File: config.mk
export PLATFORM = asap7
export DESIGN_NAME = sd_data_rx_multi_flat
export DESIGN_NICKNAME = d
export VERILOG_FILES = /design/src/rtl/sd_data_rx_multi_if.sv /design/src/rtl/sd_data_rx_multi.sv /design/src/flat_wrapper.sv
export SDC_FILE = /design/constraint.sdc
export NUM_CORES = 1
export LEC_CHECK = 0
export ABC_CLOCK_PERIOD_IN_PS = 610
export BUFFER_PORTS_ARGS = -buffer_cell BUFx2_ASAP7_75t_R
export CORE_AREA = 1 1 29.9 30.1
export CORNER = BC
export DETAILED_ROUTE_END_ITERATION = 6
export DIE_AREA = 0 0 30.9 31.1
export SETUP_SLACK_MARGIN = 50.0
export SYNTH_ARGS = -nofsm -noshare
export SYNTH_HDL_FRONTEND = slang
export SYNTH_SLANG_ARGS = --single-unit
File: constraint.sdc
# times in ps, capacitances in fF
create_clock -name clk -period 610 [get_ports clk]
set_input_delay 122 -clock clk [delete_from_list [all_inputs] [get_ports clk]]
set_output_delay 122 -clock clk [all_outputs]
set_load 5 [all_outputs]
File: src/rtl/sd_data_rx_multi_if.sv
// sd_data_rx_multi_if: sequencer/pad-side signal bundle for the SD data receiver.
// The master side is the command sequencer, which also supplies the DAT lines.
// The slave side is the receiver.
interface sd_data_rx_multi_if;
    logic        Rx_En;
    logic [15:0] Block_Count;
    logic [3:0]  DATA;
    logic [31:0] Out_Data;
    logic        Out_Valid;
    logic [31:0] Out_Addr;
    logic        Block_Done;
    logic        Busy;
    logic        Rx_Done;
    logic        Rx_Crc_Fail;
    logic        Rx_Timeout;
    logic [15:0] Fail_Block;

    modport master (
        output Rx_En, Block_Count, DATA,
        input  Out_Data, Out_Valid, Out_Addr, Block_Done, Busy,
               Rx_Done, Rx_Crc_Fail, Rx_Timeout, Fail_Block
    );

    modport slave (
        input  Rx_En, Block_Count, DATA,
        output Out_Data, Out_Valid, Out_Addr, Block_Done, Busy,
               Rx_Done, Rx_Crc_Fail, Rx_Timeout, Fail_Block
    );
endinterface

File: src/rtl/sd_data_rx_multi.sv
// sd_data_rx_multi: SD DAT-line receiver for 1-bit or 4-bit buses.
// It reassembles bytes into 32-bit words with byte addresses and checks each
// lane's CRC16 and end bit over multi-block reads.
// There is a start-bit timeout for every block.
// Optional build macro: SD_RX_ABORT_ON_CRC_ERR_EN. When it is defined, the
// transfer ends at the first block that fails its CRC or end-bit check.
module sd_data_rx_multi #(
    parameter int BUS_WIDTH      = 4,
    parameter int BLOCK_BYTES    = 512,
    parameter int TIMEOUT_CYCLES = 1048575
) (
    input logic               clk,
    input logic               rst,
    sd_data_rx_multi_if.slave bus
);
    localparam int unsigned   NL         = (BUS_WIDTH == 1) ? 1 : 4;
    localparam int            PW         = 8 - NL;
    localparam logic [3:0]    LANE_MASK  = (NL == 1) ? 4'b0001 : 4'b1111;
    localparam logic [31:0]   BEATS_LAST = 32'(BLOCK_BYTES * 8 / NL - 1);
    localparam logic [31:0]   BYTE_LAST  = 32'(8 / NL - 1);
    localparam logic [31:0]   WORD_LAST  = 32'(32 / NL - 1);
    localparam int            WW         = (TIMEOUT_CYCLES > 1) ? $clog2(TIMEOUT_CYCLES) : 1;
    localparam logic [WW-1:0] WAIT_LAST  = WW'(TIMEOUT_CYCLES - 1);

    typedef enum logic [2:0] {
        S_IDLE, S_WAIT_START, S_DATA, S_CRC, S_END_BIT, S_CHECK, S_DONE
    } state_t;

    state_t                 state;
    logic [WW-1:0]          wait_cnt;
    logic [31:0]            bit_cnt;
    logic [PW-1:0]          part;
    logic [7:0]             next_byte;
    logic [23:0]            word_sr;
    logic [31:0]            next_addr;
    logic [15:0]            blk_idx;
    logic [15:0]            blk_total;
    logic [NL-1:0][15:0]    crc_calc;
    logic [NL-1:0][15:0]    crc_rx;
    logic                   end_ok;
    logic [3:0]             lanes;
    logic                   blk_bad;
    logic                   last_blk;
    logic                   stop_xfer;

    function automatic logic [15:0] crc16_step(input logic [15:0] c, input logic b);
        crc16_step = {c[14:0], 1'b0} ^ ((c[15] ^ b) ? 16'h1021 : 16'h0000);
    endfunction

    // Byte being assembled: held partial bits plus this cycle's lane bits, MSB first.
    if (NL == 1) begin : g_w1
        always_comb next_byte = {part, lanes[0]};
    end else begin : g_w4
        always_comb next_byte = {part, lanes};
    end

    // Lane masking and the block verdict and continuation decision used in CHECK.
    always_comb begin
        lanes     = bus.DATA & LANE_MASK;
        blk_bad   = (crc_calc != crc_rx) || !end_ok;
        last_blk  = ({1'b0, blk_idx} + 17'd1) >= {1'b0, blk_total};
`ifdef SD_RX_ABORT_ON_CRC_ERR_EN
        stop_xfer = last_blk || blk_bad;
`else
        stop_xfer = last_blk;
`endif
    end

    // Receive FSM with all outputs registered.
    always_ff @(posedge clk) begin
        if (rst) begin
            state           <= S_IDLE;
            wait_cnt        <= '0;
            bit_cnt         <= '0;
            part            <= '0;
            word_sr         <= '0;
            next_addr       <= '0;
            blk_idx         <= '0;
            blk_total       <= '0;
            crc_calc        <= '0;
            crc_rx          <= '0;
            end_ok          <= 1'b0;
            bus.Out_Data    <= '0;
            bus.Out_Valid   <= 1'b0;
            bus.Out_Addr    <= '0;
            bus.Block_Done  <= 1'b0;
            bus.Busy        <= 1'b0;
            bus.Rx_Done     <= 1'b0;
            bus.Rx_Crc_Fail <= 1'b0;
            bus.Rx_Timeout  <= 1'b0;
            bus.Fail_Block  <= '0;
        end else begin
            bus.Out_Valid  <= 1'b0;
            bus.Block_Done <= 1'b0;
            case (state)
                S_IDLE: begin
                    if (bus.Rx_En) begin
                        blk_total       <= (bus.Block_Count == 16'd0) ? 16'd1 : bus.Block_Count;
                        blk_idx         <= '0;
                        next_addr       <= '0;
                        wait_cnt        <= '0;
                        bus.Rx_Done     <= 1'b0;
                        bus.Rx_Crc_Fail <= 1'b0;
                        bus.Rx_Timeout  <= 1'b0;
                        bus.Fail_Block  <= '0;
                        bus.Busy        <= 1'b1;
                        state           <= S_WAIT_START;
                    end
                end
                S_DONE: begin
                    if (!bus.Rx_En) begin
                        bus.Rx_Done     <= 1'b0;
                        bus.Rx_Crc_Fail <= 1'b0;
                        bus.Rx_Timeout  <= 1'b0;
                        bus.Fail_Block  <= '0;
                        state           <= S_IDLE;
                    end
                end
                default: begin
                    if (!bus.Rx_En) begin
                        // The sequencer dropped the enable mid-transfer. Abandon
                        // the transfer and its status silently.
                        bus.Busy        <= 1'b0;
                        bus.Rx_Crc_Fail <= 1'b0;
                        bus.Rx_Timeout  <= 1'b0;
                        bus.Fail_Block  <= '0;
                        state           <= S_IDLE;
                    end else begin
                        case (state)
                            S_WAIT_START: begin
                                if (lanes == 4'd0) begin
                                    bit_cnt  <= '0;
                                    crc_calc <= '0;
                                    state    <= S_DATA;
                                end else if (wait_cnt == WAIT_LAST) begin
                                    bus.Rx_Timeout <= 1'b1;
                                    bus.Rx_Done    <= 1'b1;
                                    bus.Busy       <= 1'b0;
                                    state          <= S_DONE;
                                end else begin
                                    wait_cnt <= wait_cnt + 1'b1;
                                end
                            end
                            S_DATA: begin
                                for (int unsigned l = 0; l < NL; l++)
                                    crc_calc[l] <= crc16_step(crc_calc[l], lanes[l]);
                                part <= next_byte[PW-1:0];
                                if ((bit_cnt & BYTE_LAST) == BYTE_LAST)
                                    word_sr <= {next_byte, word_sr[23:8]};
                                if ((bit_cnt & WORD_LAST) == WORD_LAST) begin
                                    bus.Out_Valid <= 1'b1;
                                    bus.Out_Data  <= {next_byte, word_sr};
                                    bus.Out_Addr  <= next_addr;
                                    next_addr     <= next_addr + 32'd4;
                                end
                                if (bit_cnt == BEATS_LAST) begin
                                    bit_cnt <= '0;
                                    state   <= S_CRC;
                                end else begin
                                    bit_cnt <= bit_cnt + 32'd1;
                                end
                            end
                            S_CRC: begin
                                for (int unsigned l = 0; l < NL; l++)
                                    crc_rx[l] <= {crc_rx[l][14:0], lanes[l]};
                                if (bit_cnt == 32'd15) state <= S_END_BIT;
                                else bit_cnt <= bit_cnt + 32'd1;
                            end
                            S_END_BIT: begin
                                end_ok <= (lanes == LANE_MASK);
                                state  <= S_CHECK;
                            end
                            S_CHECK: begin
                                bus.Block_Done <= 1'b1;
                                if (blk_bad) begin
                                    bus.Rx_Crc_Fail <= 1'b1;
                                    if (!bus.Rx_Crc_Fail) bus.Fail_Block <= blk_idx;
                                end
                                if (stop_xfer) begin
                                    bus.Rx_Done <= 1'b1;
                                    bus.Busy    <= 1'b0;
                                    state       <= S_DONE;
                                end else begin
                                    blk_idx  <= blk_idx + 16'd1;
                                    wait_cnt <= '0;
                                    state    <= S_WAIT_START;
                                end
                            end
                            default: state <= S_IDLE;
                        endcase
                    end
                end
            endcase
        end
    end
endmodule

File: src/flat_wrapper.sv
// flat-port wrapper written by rule: the top's interface ports become plain ports
module sd_data_rx_multi_flat 
#(
    parameter int BUS_WIDTH      = 4,
    parameter int BLOCK_BYTES    = 512,
    parameter int TIMEOUT_CYCLES = 1048575
)
  (clk, rst, bus_Rx_En, bus_Block_Count, bus_DATA, bus_Out_Data, bus_Out_Valid, bus_Out_Addr, bus_Block_Done, bus_Busy, bus_Rx_Done, bus_Rx_Crc_Fail, bus_Rx_Timeout, bus_Fail_Block);
  sd_data_rx_multi_if bus_i ();
  input logic clk;
  input logic rst;
  input wire logic [$bits(bus_i.Rx_En)-1:0] bus_Rx_En;
  input wire logic [$bits(bus_i.Block_Count)-1:0] bus_Block_Count;
  input wire logic [$bits(bus_i.DATA)-1:0] bus_DATA;
  output wire logic [$bits(bus_i.Out_Data)-1:0] bus_Out_Data;
  output wire logic [$bits(bus_i.Out_Valid)-1:0] bus_Out_Valid;
  output wire logic [$bits(bus_i.Out_Addr)-1:0] bus_Out_Addr;
  output wire logic [$bits(bus_i.Block_Done)-1:0] bus_Block_Done;
  output wire logic [$bits(bus_i.Busy)-1:0] bus_Busy;
  output wire logic [$bits(bus_i.Rx_Done)-1:0] bus_Rx_Done;
  output wire logic [$bits(bus_i.Rx_Crc_Fail)-1:0] bus_Rx_Crc_Fail;
  output wire logic [$bits(bus_i.Rx_Timeout)-1:0] bus_Rx_Timeout;
  output wire logic [$bits(bus_i.Fail_Block)-1:0] bus_Fail_Block;
  assign bus_i.Rx_En = bus_Rx_En;
  assign bus_i.Block_Count = bus_Block_Count;
  assign bus_i.DATA = bus_DATA;
  assign bus_Out_Data = bus_i.Out_Data;
  assign bus_Out_Valid = bus_i.Out_Valid;
  assign bus_Out_Addr = bus_i.Out_Addr;
  assign bus_Block_Done = bus_i.Block_Done;
  assign bus_Busy = bus_i.Busy;
  assign bus_Rx_Done = bus_i.Rx_Done;
  assign bus_Rx_Crc_Fail = bus_i.Rx_Crc_Fail;
  assign bus_Rx_Timeout = bus_i.Rx_Timeout;
  assign bus_Fail_Block = bus_i.Fail_Block;
  sd_data_rx_multi #(.BUS_WIDTH(BUS_WIDTH), .BLOCK_BYTES(BLOCK_BYTES), .TIMEOUT_CYCLES(TIMEOUT_CYCLES)) u_core (.clk(clk), .rst(rst), .bus(bus_i));
endmodule
* Word level (Yosys, flattened, before mapping)
Cells that the tools add are included.
Operators by class: $add $sub $neg 5, multipliers 0, div/mod/pow operators 0, order comparisons 1, equal/unequal tests 36, shifts and indexed selects 0, mux-type cells 68, bitwise gates (word level) 12, reduce and logical (&&, ||, !) cells 33
Operator list (count):
- 32-bit two-way mux | 7
- 16-bit two-way mux | 10
- 64-bit case mux with 2 select lines | 1
- 20-bit two-way mux | 5
- 32-bit case mux with 3 select lines | 1
- 20-bit case mux with 2 select lines | 2
- 64-bit two-way mux | 1
- 64-bit inequality test | 1
- 16-bit case mux with 2 select lines | 2
- 32-bit case mux with 2 select lines | 1
- 16-bit XOR | 4
- 13-bit two-way mux | 4
- 32-bit by 1-bit adder with 32-bit output (second input constant) | 1
- 32-bit by 3-bit adder with 32-bit output (second input constant) | 1
- 32-bit by 10-bit equality test with 1-bit output (second input constant) | 1
- 32-bit by 4-bit equality test with 1-bit output (second input constant) | 1
- 3-bit two-way mux | 8
- 4-bit AND reduction | 6
- 20-bit by 1-bit adder with 20-bit output (second input constant) | 1
- 20-bit equality test (second input constant) | 1
- 5-bit AND reduction | 4
- 1-bit two-way mux | 18
- 16-bit by 1-bit adder with 17-bit output (second input constant) | 1
- 17-bit by 16-bit >= comparator with 1-bit output | 1
- 34 further kinds | 72
Storage, ports and cells: flip-flop bits (word level) 362, bits in latches 0, memory bits (writable) 0, bits in read-only memories 0, input port bits 23, output and inout bits 86, logic and storage cells 181, memories 0

* Depth between registers and ports, before layout
Gate-level depths: netlist (run 1).
word-level depth 6, depth in mapped cells 14

* Worst setup path after synthesis (run 1)
No wires, ideal clock.
path kind input-to-reg, start in bus_DATA[2], end reg u_core.bit_cnt[31], arrival 404.1 ps, slack 191.0 ps, stages 10, path through OR4x1 -> OA21x2 -> OR3x1 -> AO31x2 -> OR5x1 -> OR5x1 -> OR4x1 -> OR3x1 -> XOR2x2 -> AND2x4
On the way: cells in the longest elaborated chain, start to end 3
RTL lines:
- start: declaration | RTL line flat_wrapper.sv:14 | input wire logic [$bits(bus_i.DATA)-1:0] bus_DATA;
- 4-bit logical NOT | RTL line sd_data_rx_multi.sv:131 | if (lanes == 4'd0) begin
- 2-bit by 1-bit inequality test with 1-bit output (no line)
- 5-bit AND reduction (no line)
- end signal: assignment | RTL line sd_data_rx_multi.sv:160 | bit_cnt <= bit_cnt + 32'd1;
- end signal: assignment | RTL line sd_data_rx_multi.sv:167 | else bit_cnt <= bit_cnt + 32'd1;
- end: declaration | RTL line sd_data_rx_multi.sv:31 | logic [31:0] bit_cnt;
No other way between the ends. A chain may end at the register's enable or synchronous reset.

* Final worst setup path (run 1)
start reg u_core.blk_idx[4], end reg u_core.blk_idx[15]
On the way: cells in the longest elaborated chain, start to end 5, elaborated cells between the ends (all ways) 9
RTL lines:
- start: declaration | RTL line sd_data_rx_multi.sv:36 | logic [15:0] blk_idx;
- start signal: assignment | RTL line sd_data_rx_multi.sv:184 | blk_idx <= blk_idx + 16'd1;
- parallel branches: the longest is 5 deep, another holds 16-bit by 1-bit adder with 17-bit output
Several ways; the timed one is not identified. The select of a mux whose other input is x is not followed.

==> results of run 1 <==
==> per-layer routing <==
metal	global-route usage (%)	vias up	wire length (µm)
M7	0	-	0
M6	0	0	0
M5	0.996	0	116
M4	1.51	104	357
M3	12.1	693	2410
M2	14.8	9013	2130
M1	-	6408	-
==> placed cells by master, fill, tap and decap left out, types with 3 or more instances in the layout <==
cell,instances
INVx1,229
OR4x1,39
XNOR2x2,17
XOR2x2,74
BUFx3,6
AO31x2,5
NAND2x1,180
AO221x1,18
BUFx16f,18
AO21x1,64
AND2x2,128
BUFx8,3
AOI21x1,18
BUFx6f,5
BUFx2,112
DFFHQNx1,358
OA21x2,30
OR2x2,24
OAI22x1,86
OR3x1,71
AO32x1,6
AO22x1,13
OAI21x1,26
AND4x1,14
NOR2x1,20
OA211x2,184
OR5x1,20
AND5x1,13
AND3x1,69
==> power groups by stage <==
stage	Sequential [W]	Clock, W	Combinational (W)
2_1_floorplan	0.000933	0	0.000115
3_3_place_gp	0.000936	0	0.000124
3_5_place_dp	0.000936	0	0.000125
4_1_cts	0.000907	0.000712	0.000125
5_1_grt	0.000905	0.000737	0.000131
6_report	0.000906	0.000703	0.000125
==> sequential cells by signal (all words and copies together), names as in the netlist, 3 cells and up <==
signal and cells:
u_core.bit_cnt 32, u_core.state 3, u_core.part 4, u_core.wait_cnt 20, u_core.blk_idx 16, u_core.bus.Out_Data 32, u_core.crc_rx 64, u_core.bus.Fail_Block 16
u_core.word_sr 24, u_core.bus.Out_Addr 30, u_core.crc_calc 64, u_core.blk_total 16, u_core.next_addr 30
==> Yosys cell counts (2+ instances only) <==
| cell type | instances |
|---|---|
| AOI21x1 | 18 |
| AND2x2 | 128 |
| INVx1 | 230 |
| OA211x2 | 184 |
| NOR3x1 | 2 |
| AND4x1 | 14 |
| OAI22x1 | 86 |
| OR3x1 | 71 |
| BUFx6f | 2 |
| OR5x1 | 20 |
| AO31x2 | 5 |
| OAI21x1 | 26 |
| BUFx3 | 7 |
| OR3x2 | 2 |
| AND5x1 | 13 |
| OA21x2 | 30 |
| AOI211x1 | 2 |
| BUFx2 | 114 |
| AND3x1 | 69 |
| AO32x1 | 6 |
| OR4x1 | 39 |
| AO22x1 | 13 |
| NAND2x1 | 181 |
| NOR2x1 | 22 |
| AO21x1 | 64 |
| OR2x2 | 24 |
| AO221x1 | 18 |
| XNOR2x2 | 17 |
| XOR2x2 | 74 |
| DFFHQNx1 | 358 |
==> worst register-to-register path, stage by stage (launching register included) <==
cell	delay (ps)
DFFHQNx1	59
OR5x2	55
OR3x1	32
XOR2x2	30
XOR2x2	25
AND3x1	18
AO221x1	23
AO21x1	24
AOI211x1	93
AND5x1	57
OR3x1	21
==> final cells by class <==
class | count | area, µm² | area share, %
multi-input cells | 1140 | 124 | 47.0
clock buffers | 32 | 8.08 | 3.06
repair buffers | 117 | 8.98 | 3.40
inverters | 230 | 10.1 | 3.82
clock inverters | 5 | 0.773 | 0.292
tie cells | 2 | 0.0875 | 0.0331
flip-flops and latches | 358 | 104 | 39.5
well taps | 268 | 7.81 | 2.96
==> how the worst max path moves through the flow <==
stage                      start                 end
3_5_place_dp         bus_DATA[2]  u_core.bit_cnt[31]
2_1_floorplan        bus_DATA[2]  u_core.bit_cnt[31]
5_1_grt        u_core.blk_idx[4]  u_core.blk_idx[15]
3_3_place_gp         bus_DATA[2]  u_core.bit_cnt[31]
4_1_cts        u_core.blk_idx[4]  u_core.blk_idx[15]
6_report       u_core.blk_idx[4]  u_core.blk_idx[15]
==> through the flow <==
stage / util [%] / worst slack (ps) / hold WS, ps / cells / area (µm²)
global route: 31.7 / 158 / 38.8 / 2152 / 264
global placement: 30.7 / 128 / 36.7 / 2115 / 255
CTS: 31.7 / 174 / 37.9 / 2152 / 264
floorplan: - / 191 / 34.9 / 1856 / 248
finish: 31.7 / 168 / 38.1 / 2152 / 264
detailed placement: 30.7 / 127 / 37.2 / 2115 / 255
==> kinds of logic after synthesis <==
group / after synthesis / share of synthesized area, %
AO/OA/AOI/OAI: 458 / 22.3
XOR/XNOR: 92 / 5.95
adder cells (fa/ha/maj): 1 / 0.0529
buffers and inverters: 356 / 7.97
flip-flops: 358 / 42.1
other: 1 / 0.0176
AND/OR/NAND/NOR: 589 / 21.6
==> flow_metrics.tcl, run 1 <==
set metrics [dict create \
    start_util_pct 29.8 \
    port_buffers 106 \
    p_comb_share_pct 7.2 \
    num_vias 16200 \
    drt_iter0_markers 415 \
    syn_area_um2 248 \
    viasPerCell 7.54 \
    drt-total-wl_um 5020 \
    power_density_nw_per_um2 6560 \
    synth_ff_type "DFFHQNx1" \
    grt-ovfl-total 0 \
    die_h_um 31.1 \
    final.setup_skew_ps 8.29 \
    die_area_um2 961 \
    cts_buffer_depth 3 \
    yosys-top-cells-area "DFFHQNx1 (42%), OA211x2 (8.6%), NAND2x1 (6.4%), OAI22x1 (5.1%), XOR2x2 (4.8%)" \
    synth_cells 1855 \
    postRouteAntennaNets 0 \
    cp_cell_sequence "OR5x2 -> OR3x1 -> XOR2x2 -> XOR2x2 -> AND3x1 -> AO221x1 -> AO21x1 -> AOI211x1 -> AND5x1 -> OR3x1" \
    fillCellCount 3692 \
    clockPowerShare_pct 40.5 \
    rsz0062_at_grt "false" \
    swShare_pct 23.8 \
    crit_type "register to register" \
    synth.yosys.warnings 1 \
    die-width_um 30.9 \
    hold_buffers 0 \
    final_layout_size_suffix_gt1_share_pct 33.5 \
    maxCapViolations 0 \
    synth.top_cell.area_share_pct 42.1 \
    syn_to_final_growth_pct 6.52 \
    slowest_delay_ps 92 \
    cts_tree "done" \
    p_sw_w 0.000413 \
    power.internal_w 0.00132 \
    path_clk_slew_ps 15 \
    wl_per_cell_um 2.33 \
    grt_pass1_wl_um 7750 \
    antenna_cells 0 \
    synth.distinct_cells 46 \
    hold-path-cell-count 1 \
    synth_top_area_cell "DFFHQNx1" \
    syn_avg_cell_area_um2 0.134 \
    status "complete, no violations" \
    grt_pass1_vias 14800 \
    cts_setup_buffers 0 \
    cts_resized 0 \
    clock_sinks 358 \
    drc_errors 0 \
    required_ps 677 \
    clk_latency_ps 74 \
    max_freq_mhz 2260 \
    pwr-share-seq_pct 52.3 \
    critPathCaptureType "register" \
    place_congestion 0.558 \
    pin_count 109 \
    grt.total_usage_pct 6.06 \
    slew_viol_final 0 \
    path_depth 10 \
    crit_fanout 25 \
    hpwl_um 3480 \
    grt_max_degree 104 \
    p_leak_nw 176 \
    setup_viol 0 \
    hold_class "register to register" \
    worstReg2RegEnd "u_core.blk_idx[15]" \
    ff2ff_path_depth 10 \
    yosysSeqAreaShare_pct 42.1 \
    std_cell_rows 107 \
    fin_nets 1893 \
    worstHoldStart "u_core.wait_cnt[14]" \
    min_period_ps 442 \
    ys_async_sr_fraction_pct 0 \
    cts_root_buf "BUFx8" \
    rr_startpoint "u_core.blk_idx[4]" \
    finalCritPeriodShare_pct 72.5 \
    critPathArrivalTime_ps 510 \
    hold_path_end "u_core.wait_cnt[14]" \
    tightest_slew_ps 203 \
    start_kind "register" \
    ir_worst_vdd_mv 2.28 \
    relSlewSlack_pct 36.7 \
    setup-tns-final_ps 0 \
    cts_buffers 21 \
    finalHoldViolCount 0 \
    placeableCoreArea_um2 833 \
    dr.pass1.iters 4 \
    slowest_stage "AOI211x1" \
    cts.htree.levels 1 \
    critPathBufInv 0 \
    synth-seq-cells 358 \
    crit_family "simple AND/OR/NAND/NOR gates" \
    worst-r2r-setup-slack_ps 168 \
    p_total_w 0.00173 \
]
Power figures use the tool's default switching activity.
==> run 2, diff against run 1 <==
- ABC_AREA: default -> 1
- ABC_CLOCK_PERIOD_IN_PS: 610 -> 420
- CORE_AREA: 1 1 29.9 30.1 -> 1 1 30.9 31.1
- DIE_AREA: 0 0 30.9 31.1 -> 0 0 31.9 32.1
- clock period: 610 -> 420 ps (I/O delays scaled with it)
==> flow_metrics.tcl, run 2 <==
set metrics [dict create \
    placeableCoreArea_um2 895 \
    cts_tree "done" \
    critPathArrivalTime_ps 412 \
    synth_ff_type "DFFHQNx1" \
    dp.cells 2373 \
    start_util_pct 29.6 \
    critPathBufInv 3 \
    place_congestion 0.545 \
    crit_end "u_core.wait_cnt[5]" \
    min_period_ps 356 \
    viasPerCell 7.05 \
    die_area_um2 1020 \
    slew_viol_final 0 \
    status "complete, no violations" \
    cts_buffer_depth 3 \
    drt_iter0_markers 259 \
    die-width_um 31.9 \
    cp_cell_sequence "NOR2x2 -> NAND2x2 -> NOR2x2 -> NAND2x2 -> INVx4 -> NAND2x2 -> XOR2x1 -> XNOR2x2 -> NOR3x1 -> AOI21x1 -> INVx3 -> AOI21x1 -> BUFx5 -> AO21x1 -> AOI21x1" \
    pin_count 109 \
    cp-startpoint "u_core.blk_idx[4]" \
    syn_avg_cell_area_um2 0.128 \
    layout_commonest_cell "DFFHQNx1" \
    worstReg2RegEnd "u_core.wait_cnt[5]" \
    slowest_stage "DFFHQNx2" \
    finalCritPeriodShare_pct 84.7 \
    crit_family "simple AND/OR/NAND/NOR gates" \
    hold_class "primary input to register" \
    drt-total-wl_um 5110 \
    path_depth 15 \
    rr_startpoint "u_core.blk_idx[4]" \
    p_leak_nw 184 \
    yosys-top-cells-area "DFFHQNx1 (39%), AOI21x1 (7.4%), OA21x2 (5.5%), INVx1 (5.3%), NAND2x1 (4.6%)" \
    relSlewSlack_pct 40.7 \
    synth_cells 2074 \
    yosysSeqAreaShare_pct 39.4 \
    clock_sinks 358 \
    yosys.cell_count.top_type "DFFHQNx1" \
    antenna_cells 0 \
    syn_area_um2 265 \
    postRouteAntennaNets 0 \
    p_total_w 0.00265 \
    grt_pass1_vias 16200 \
    grt-ovfl-total 0 \
    setup-tns-final_ps 0 \
    setup_viol 0 \
    synth-seq-cells 358 \
    num_vias 17000 \
    drc_errors 0 \
    crit_type "register to register" \
    fillCellCount 4023 \
    syn_to_final_growth_pct 7.34 \
    layout_common_cells "DFFHQNx1 (353), INVx1 (321), AOI21x1 (168), OA21x2 (142), NAND2x1 (140)" \
    ff2ff_path_depth 15 \
    crit_fanout 25 \
    grt_pass1_wl_um 8150 \
    maxCapViolations 0 \
    clk_latency_ps 75 \
    cts.htree.levels 1 \
    synth.distinct_cells 41 \
    ys_async_sr_fraction_pct 0 \
    synth_top_area_cell "DFFHQNx1" \
    synthTopCellsByCount "DFFHQNx1 (358), INVx1 (324), AOI21x1 (168)" \
    start_kind "register" \
    wl_per_cell_um 2.12 \
    synth.yosys.warnings 1 \
    cts_setup_buffers 0 \
    dr.pass1.iters 4 \
    required_ps 476 \
    path_clk_slew_ps 15 \
    ir_worst_vdd_mv 3.83 \
    reg_top3 "u_core.crc_calc x64, u_core.crc_rx x64" \
    synth.top_cell.area_share_pct 39.4 \
    whs_ps 28.3 \
    die_h_um 32.1 \
    cts_buffers 20 \
    port_buffers 106 \
    slowest_delay_ps 53 \
    std_cell_rows 111 \
    worstHoldStart "bus_Block_Count[6]" \
    worst-r2r-setup-slack_ps 64 \
    final.setup_skew_ps 10.4 \
    cts_root_buf "BUFx8" \
    max_freq_mhz 2810 \
    hpwl_um 3610 \
    grt_max_degree 116 \
    critPathCaptureType "register" \
    rsz0062_at_grt "false" \
    fin_cells 2408 \
    power_density_nw_per_um2 9330 \
    fin_nets 2140 \
    pre_cts_ws_ps 51.3 \
    final_layout_size_suffix_gt1_share_pct 28.3 \
    tightest_slew_ps 190 \
    grt.total_usage_pct 5.93 \
    fin_ws_ps 64.4 \
    finalHoldViolCount 0 \
]
## run 2: cell count changes after synthesis, moves of 43 or more
| cell | before | now |
|---|---|---|
| AO21x1 | 64 | 113 |
| AO22x1 | 13 | 56 |
| AOI21x1 | 18 | 168 |
| INVx1 | 230 | 324 |
| NOR2x1 | 22 | 93 |
| OA211x2 | 184 | 39 |
| OA21x2 | 30 | 142 |
| OAI21x1 | 26 | 71 |
| OAI22x1 | 86 | 0 |
| OR3x1 | 71 | 6 |
| XNOR2x2 | 17 | 72 |
## run 2: layout make-up
cell class	count	area, µm²	share of cell area [%]
sequential	358	104	36.7
tap	278	8.11	2.85
timing repair buffer	130	10.2	3.57
inverter	329	14.6	5.12
clock buffer	30	8.21	2.88
clock inverter	5	1.22	0.430
multi-input combinational	1276	138	48.4
tie	2	0.0875	0.0307
## run 2: worst min path at each step
| stage | end | slack, ps | depth (start not counted) |
|---|---|---|---|
| after floorplan | u_core.bus.Out_Addr[14] | 35 | 1 |
| after global placement | u_core.bus.Out_Addr[31] | 36 | 1 |
| after detailed placement | u_core.bus.Out_Data[4] | 36 | 1 |
| after CTS | u_core.blk_total[10] | 26 | 3 |
| after global routing | u_core.blk_total[6] | 25 | 2 |
| final | u_core.blk_total[6] | 28 | 2 |
## run 2: per-layer routing
layer  GRT usage (%)  up-vias  wire (µm)
M6                 0        0          0
M2              14.0     9386       2100
M3              12.6      587       2570
M7                 0        -          0
M1                 -     6889          -
M4              1.06      106        337
M5             0.996        0        106
## run 2: report_power, final
group / switching, W / leakage, nW / total [W] / internal [W]
clock: 0.000492 / 8.88 / 0.00106 / 0.000571
combinational: 0.000175 / 116 / 0.000267 / 0.0000919
sequential: 0.0000169 / 59.2 / 0.00132 / 0.00131
## run 2: timing repair
| action | 4_1_cts | 5_1_grt |
|---|---|---|
| setup endpoints to repair | 0 | 23 |
| hold buffers | 0 | 0 |
| gates resized for setup | 0 | 9 |
## run 2: logic make-up (layout without fill, tap and decap cells)
| logic type | count (synthesis) | after routing | share of synthesized area, % |
|---|---|---|---|
| AOI/OAI and AO/OA | 598 | 598 | 24.7 |
| xor gates and xnor gates | 109 | 109 | 6.61 |
| adders and majority gates | 2 | 2 | 0.0990 |
| buffers and inverters | 439 | 494 | 8.66 |
| DFF | 358 | 358 | 39.4 |
| other | 1 | 2 | 0.0165 |
| and+or+nand+nor | 567 | 567 | 20.5 |
## run 2: through the flow
step                      cell area [µm²]  utilization (%)
after CTS                             284             31.8
after global routing                  285             31.8
after floorplan                       265                -
after global placement                275             30.7
after detailed placement              275             30.7
final                                 285             31.8
==> run 3, diff against run 2 <==
- ABC_CLOCK_PERIOD_IN_PS: 420 -> 360
- clock period: 420 -> 360 ps (I/O delays scaled with it)
==> flow_metrics.tcl, run 3 (same netlist as run 2, synthesis figures left out) <==
set metrics [dict create \
    layout_common_cells "DFFHQNx1 (350), INVx1 (317), AOI21x1 (168), OA21x2 (142), NAND2x1 (127)" \
    postRouteAntennaNets 0 \
    finalHoldViolCount 0 \
    drc_errors 0 \
    die-width_um 31.9 \
    tightest_slew_ps 177 \
    layout_commonest_cell "DFFHQNx1" \
    finalCritPeriodShare_pct 87.2 \
    status "complete, no violations" \
    slew_viol_final 0 \
    critPathArrivalTime_ps 373 \
    place_congestion 0.551 \
    grt_pass1_wl_um 8350 \
    critPathCaptureType "register" \
    relSlewSlack_pct 44.7 \
    port_buffers 106 \
    required_ps 418 \
    viasPerCell 7.02 \
    cp-startpoint "u_core.blk_idx[2]" \
    die_h_um 32.1 \
    p_sw_w 0.000795 \
    pwr-share-seq_pct 50.9 \
    dr.pass1.iters 4 \
    pin_count 109 \
    cts.htree.levels 1 \
    cts_buffers 20 \
    fin_util_pct 32.6 \
    grt.total_usage_pct 6.11 \
    rsz0062_at_grt "true" \
    start_kind "register" \
    p_leak_nw 194 \
    swShare_pct 26.2 \
    ir_worst_vdd_mv 4.88 \
    fin_nets 2194 \
    antenna_cells 0 \
    max_freq_mhz 3180 \
    reg_top3 "u_core.crc_calc x64, u_core.crc_rx x64" \
    setup-tns-final_ps 0 \
    path_clk_slew_ps 17 \
    placeableCoreArea_um2 895 \
    worstHoldStart "bus_Block_Count[12]" \
    hpwl_um 3740 \
    grt_max_degree 103 \
    crit_type "register to register" \
    p_comb_share_pct 11.4 \
    min_period_ps 314 \
    die_area_um2 1020 \
    cts_tree "done" \
    start_util_pct 29.6 \
    hold_class "primary input to register" \
    rr_startpoint "u_core.blk_idx[2]" \
    drt_iter0_markers 295 \
    cts_buffer_depth 3 \
    power.internal_w 0.00224 \
    clock_sinks 358 \
    grt_pass1_vias 16300 \
    final_layout_size_suffix_gt1_share_pct 31.4 \
    syn_to_final_growth_pct 9.99 \
    wl_per_cell_um 2.13 \
    grt-ovfl-total 0 \
    power_density_nw_per_um2 10400 \
    num_vias 17300 \
    std_cell_rows 111 \
    crit_fanout 7 \
    clk_latency_ps 76 \
    setup_viol 0 \
    clockPowerShare_pct 37.7 \
    drt-total-wl_um 5260 \
    cts_root_buf "BUFx8" \
    hold_buffers 0 \
    final.setup_skew_ps 10.7 \
    maxCapViolations 0 \
]
[run 3: final timing paths]
check,to,depth (start not counted),slack [ps]
setup / recovery,u_core.wait_cnt[14],16,46
hold / removal,u_core.blk_total[12],2,15
setup reg to reg,u_core.wait_cnt[14],16,46
hold reg to reg,u_core.bus.Out_Addr[14],1,36
[run 3: critical path, stage by stage, from the launching register on]
cell,delay (ps)
DFFHQNx2,57
NOR2x2,15
NAND2x2,20
XOR2x2,34
XNOR2x1,19
NOR2x1,10
AOI21x1,10
NOR2x1,10
NOR2x1,11
OAI21x1,11
AOI21x1,13
INVx3,9
AOI21x1,10
BUFx6f,21
BUFx6f,17
OR2x2,18
AOI21x1,7
[run 3: power by group through the flow]
stage                     Clock, W  Combinational (W)  Sequential (W)
after floorplan                  0           0.000279         0.00159
after global placement           0           0.000321         0.00160
after detailed placement         0           0.000322         0.00160
after CTS                  0.00116           0.000338         0.00155
after global routing       0.00119           0.000360         0.00154
final                      0.00114           0.000345         0.00154
[run 3: stage by stage]
stage | worst slack, ps | hold WS, ps | instances | power, W | area (µm²)
3_3_place_gp | 19.8 | 36.0 | 2386 | 0.00192 | 277
3_5_place_dp | 14.5 | 36.2 | 2386 | 0.00192 | 277
6_report | 45.9 | 15.0 | 2463 | 0.00303 | 292
4_1_cts | 48.6 | 9.11 | 2450 | 0.00304 | 289
2_1_floorplan | 37.9 | 35.1 | 2075 | 0.00187 | 266
5_1_grt | 36.1 | 10.6 | 2463 | 0.00310 | 292
[run 3: per-layer routing]
layer	vias to the layer above	wire length (µm)	GRT usage, %
M2	9593	2140	14.3
M5	0	111	1.05
M6	0	0	0
M3	599	2610	12.8
M1	6995	-	-
M4	101	386	1.44
M7	-	0	0
[run 3: area by class of cell]
type / count / area [µm²]
clock buffer: 30 / 7.32
clock inverter: 6 / 0.991
fill: 3965 / 603
inverter: 329 / 14.7
multi-input combinational: 1276 / 140
sequential: 358 / 105
tap: 278 / 8.11
tie: 2 / 0.0875
timing repair buffer: 184 / 16.3
[run 3: timing repair]
action,4_1_cts,5_1_grt
setup buffers,26,13
setup endpoints to repair,35,43
resized for setup,20,29
pin swaps,12,20
cloned,2,0
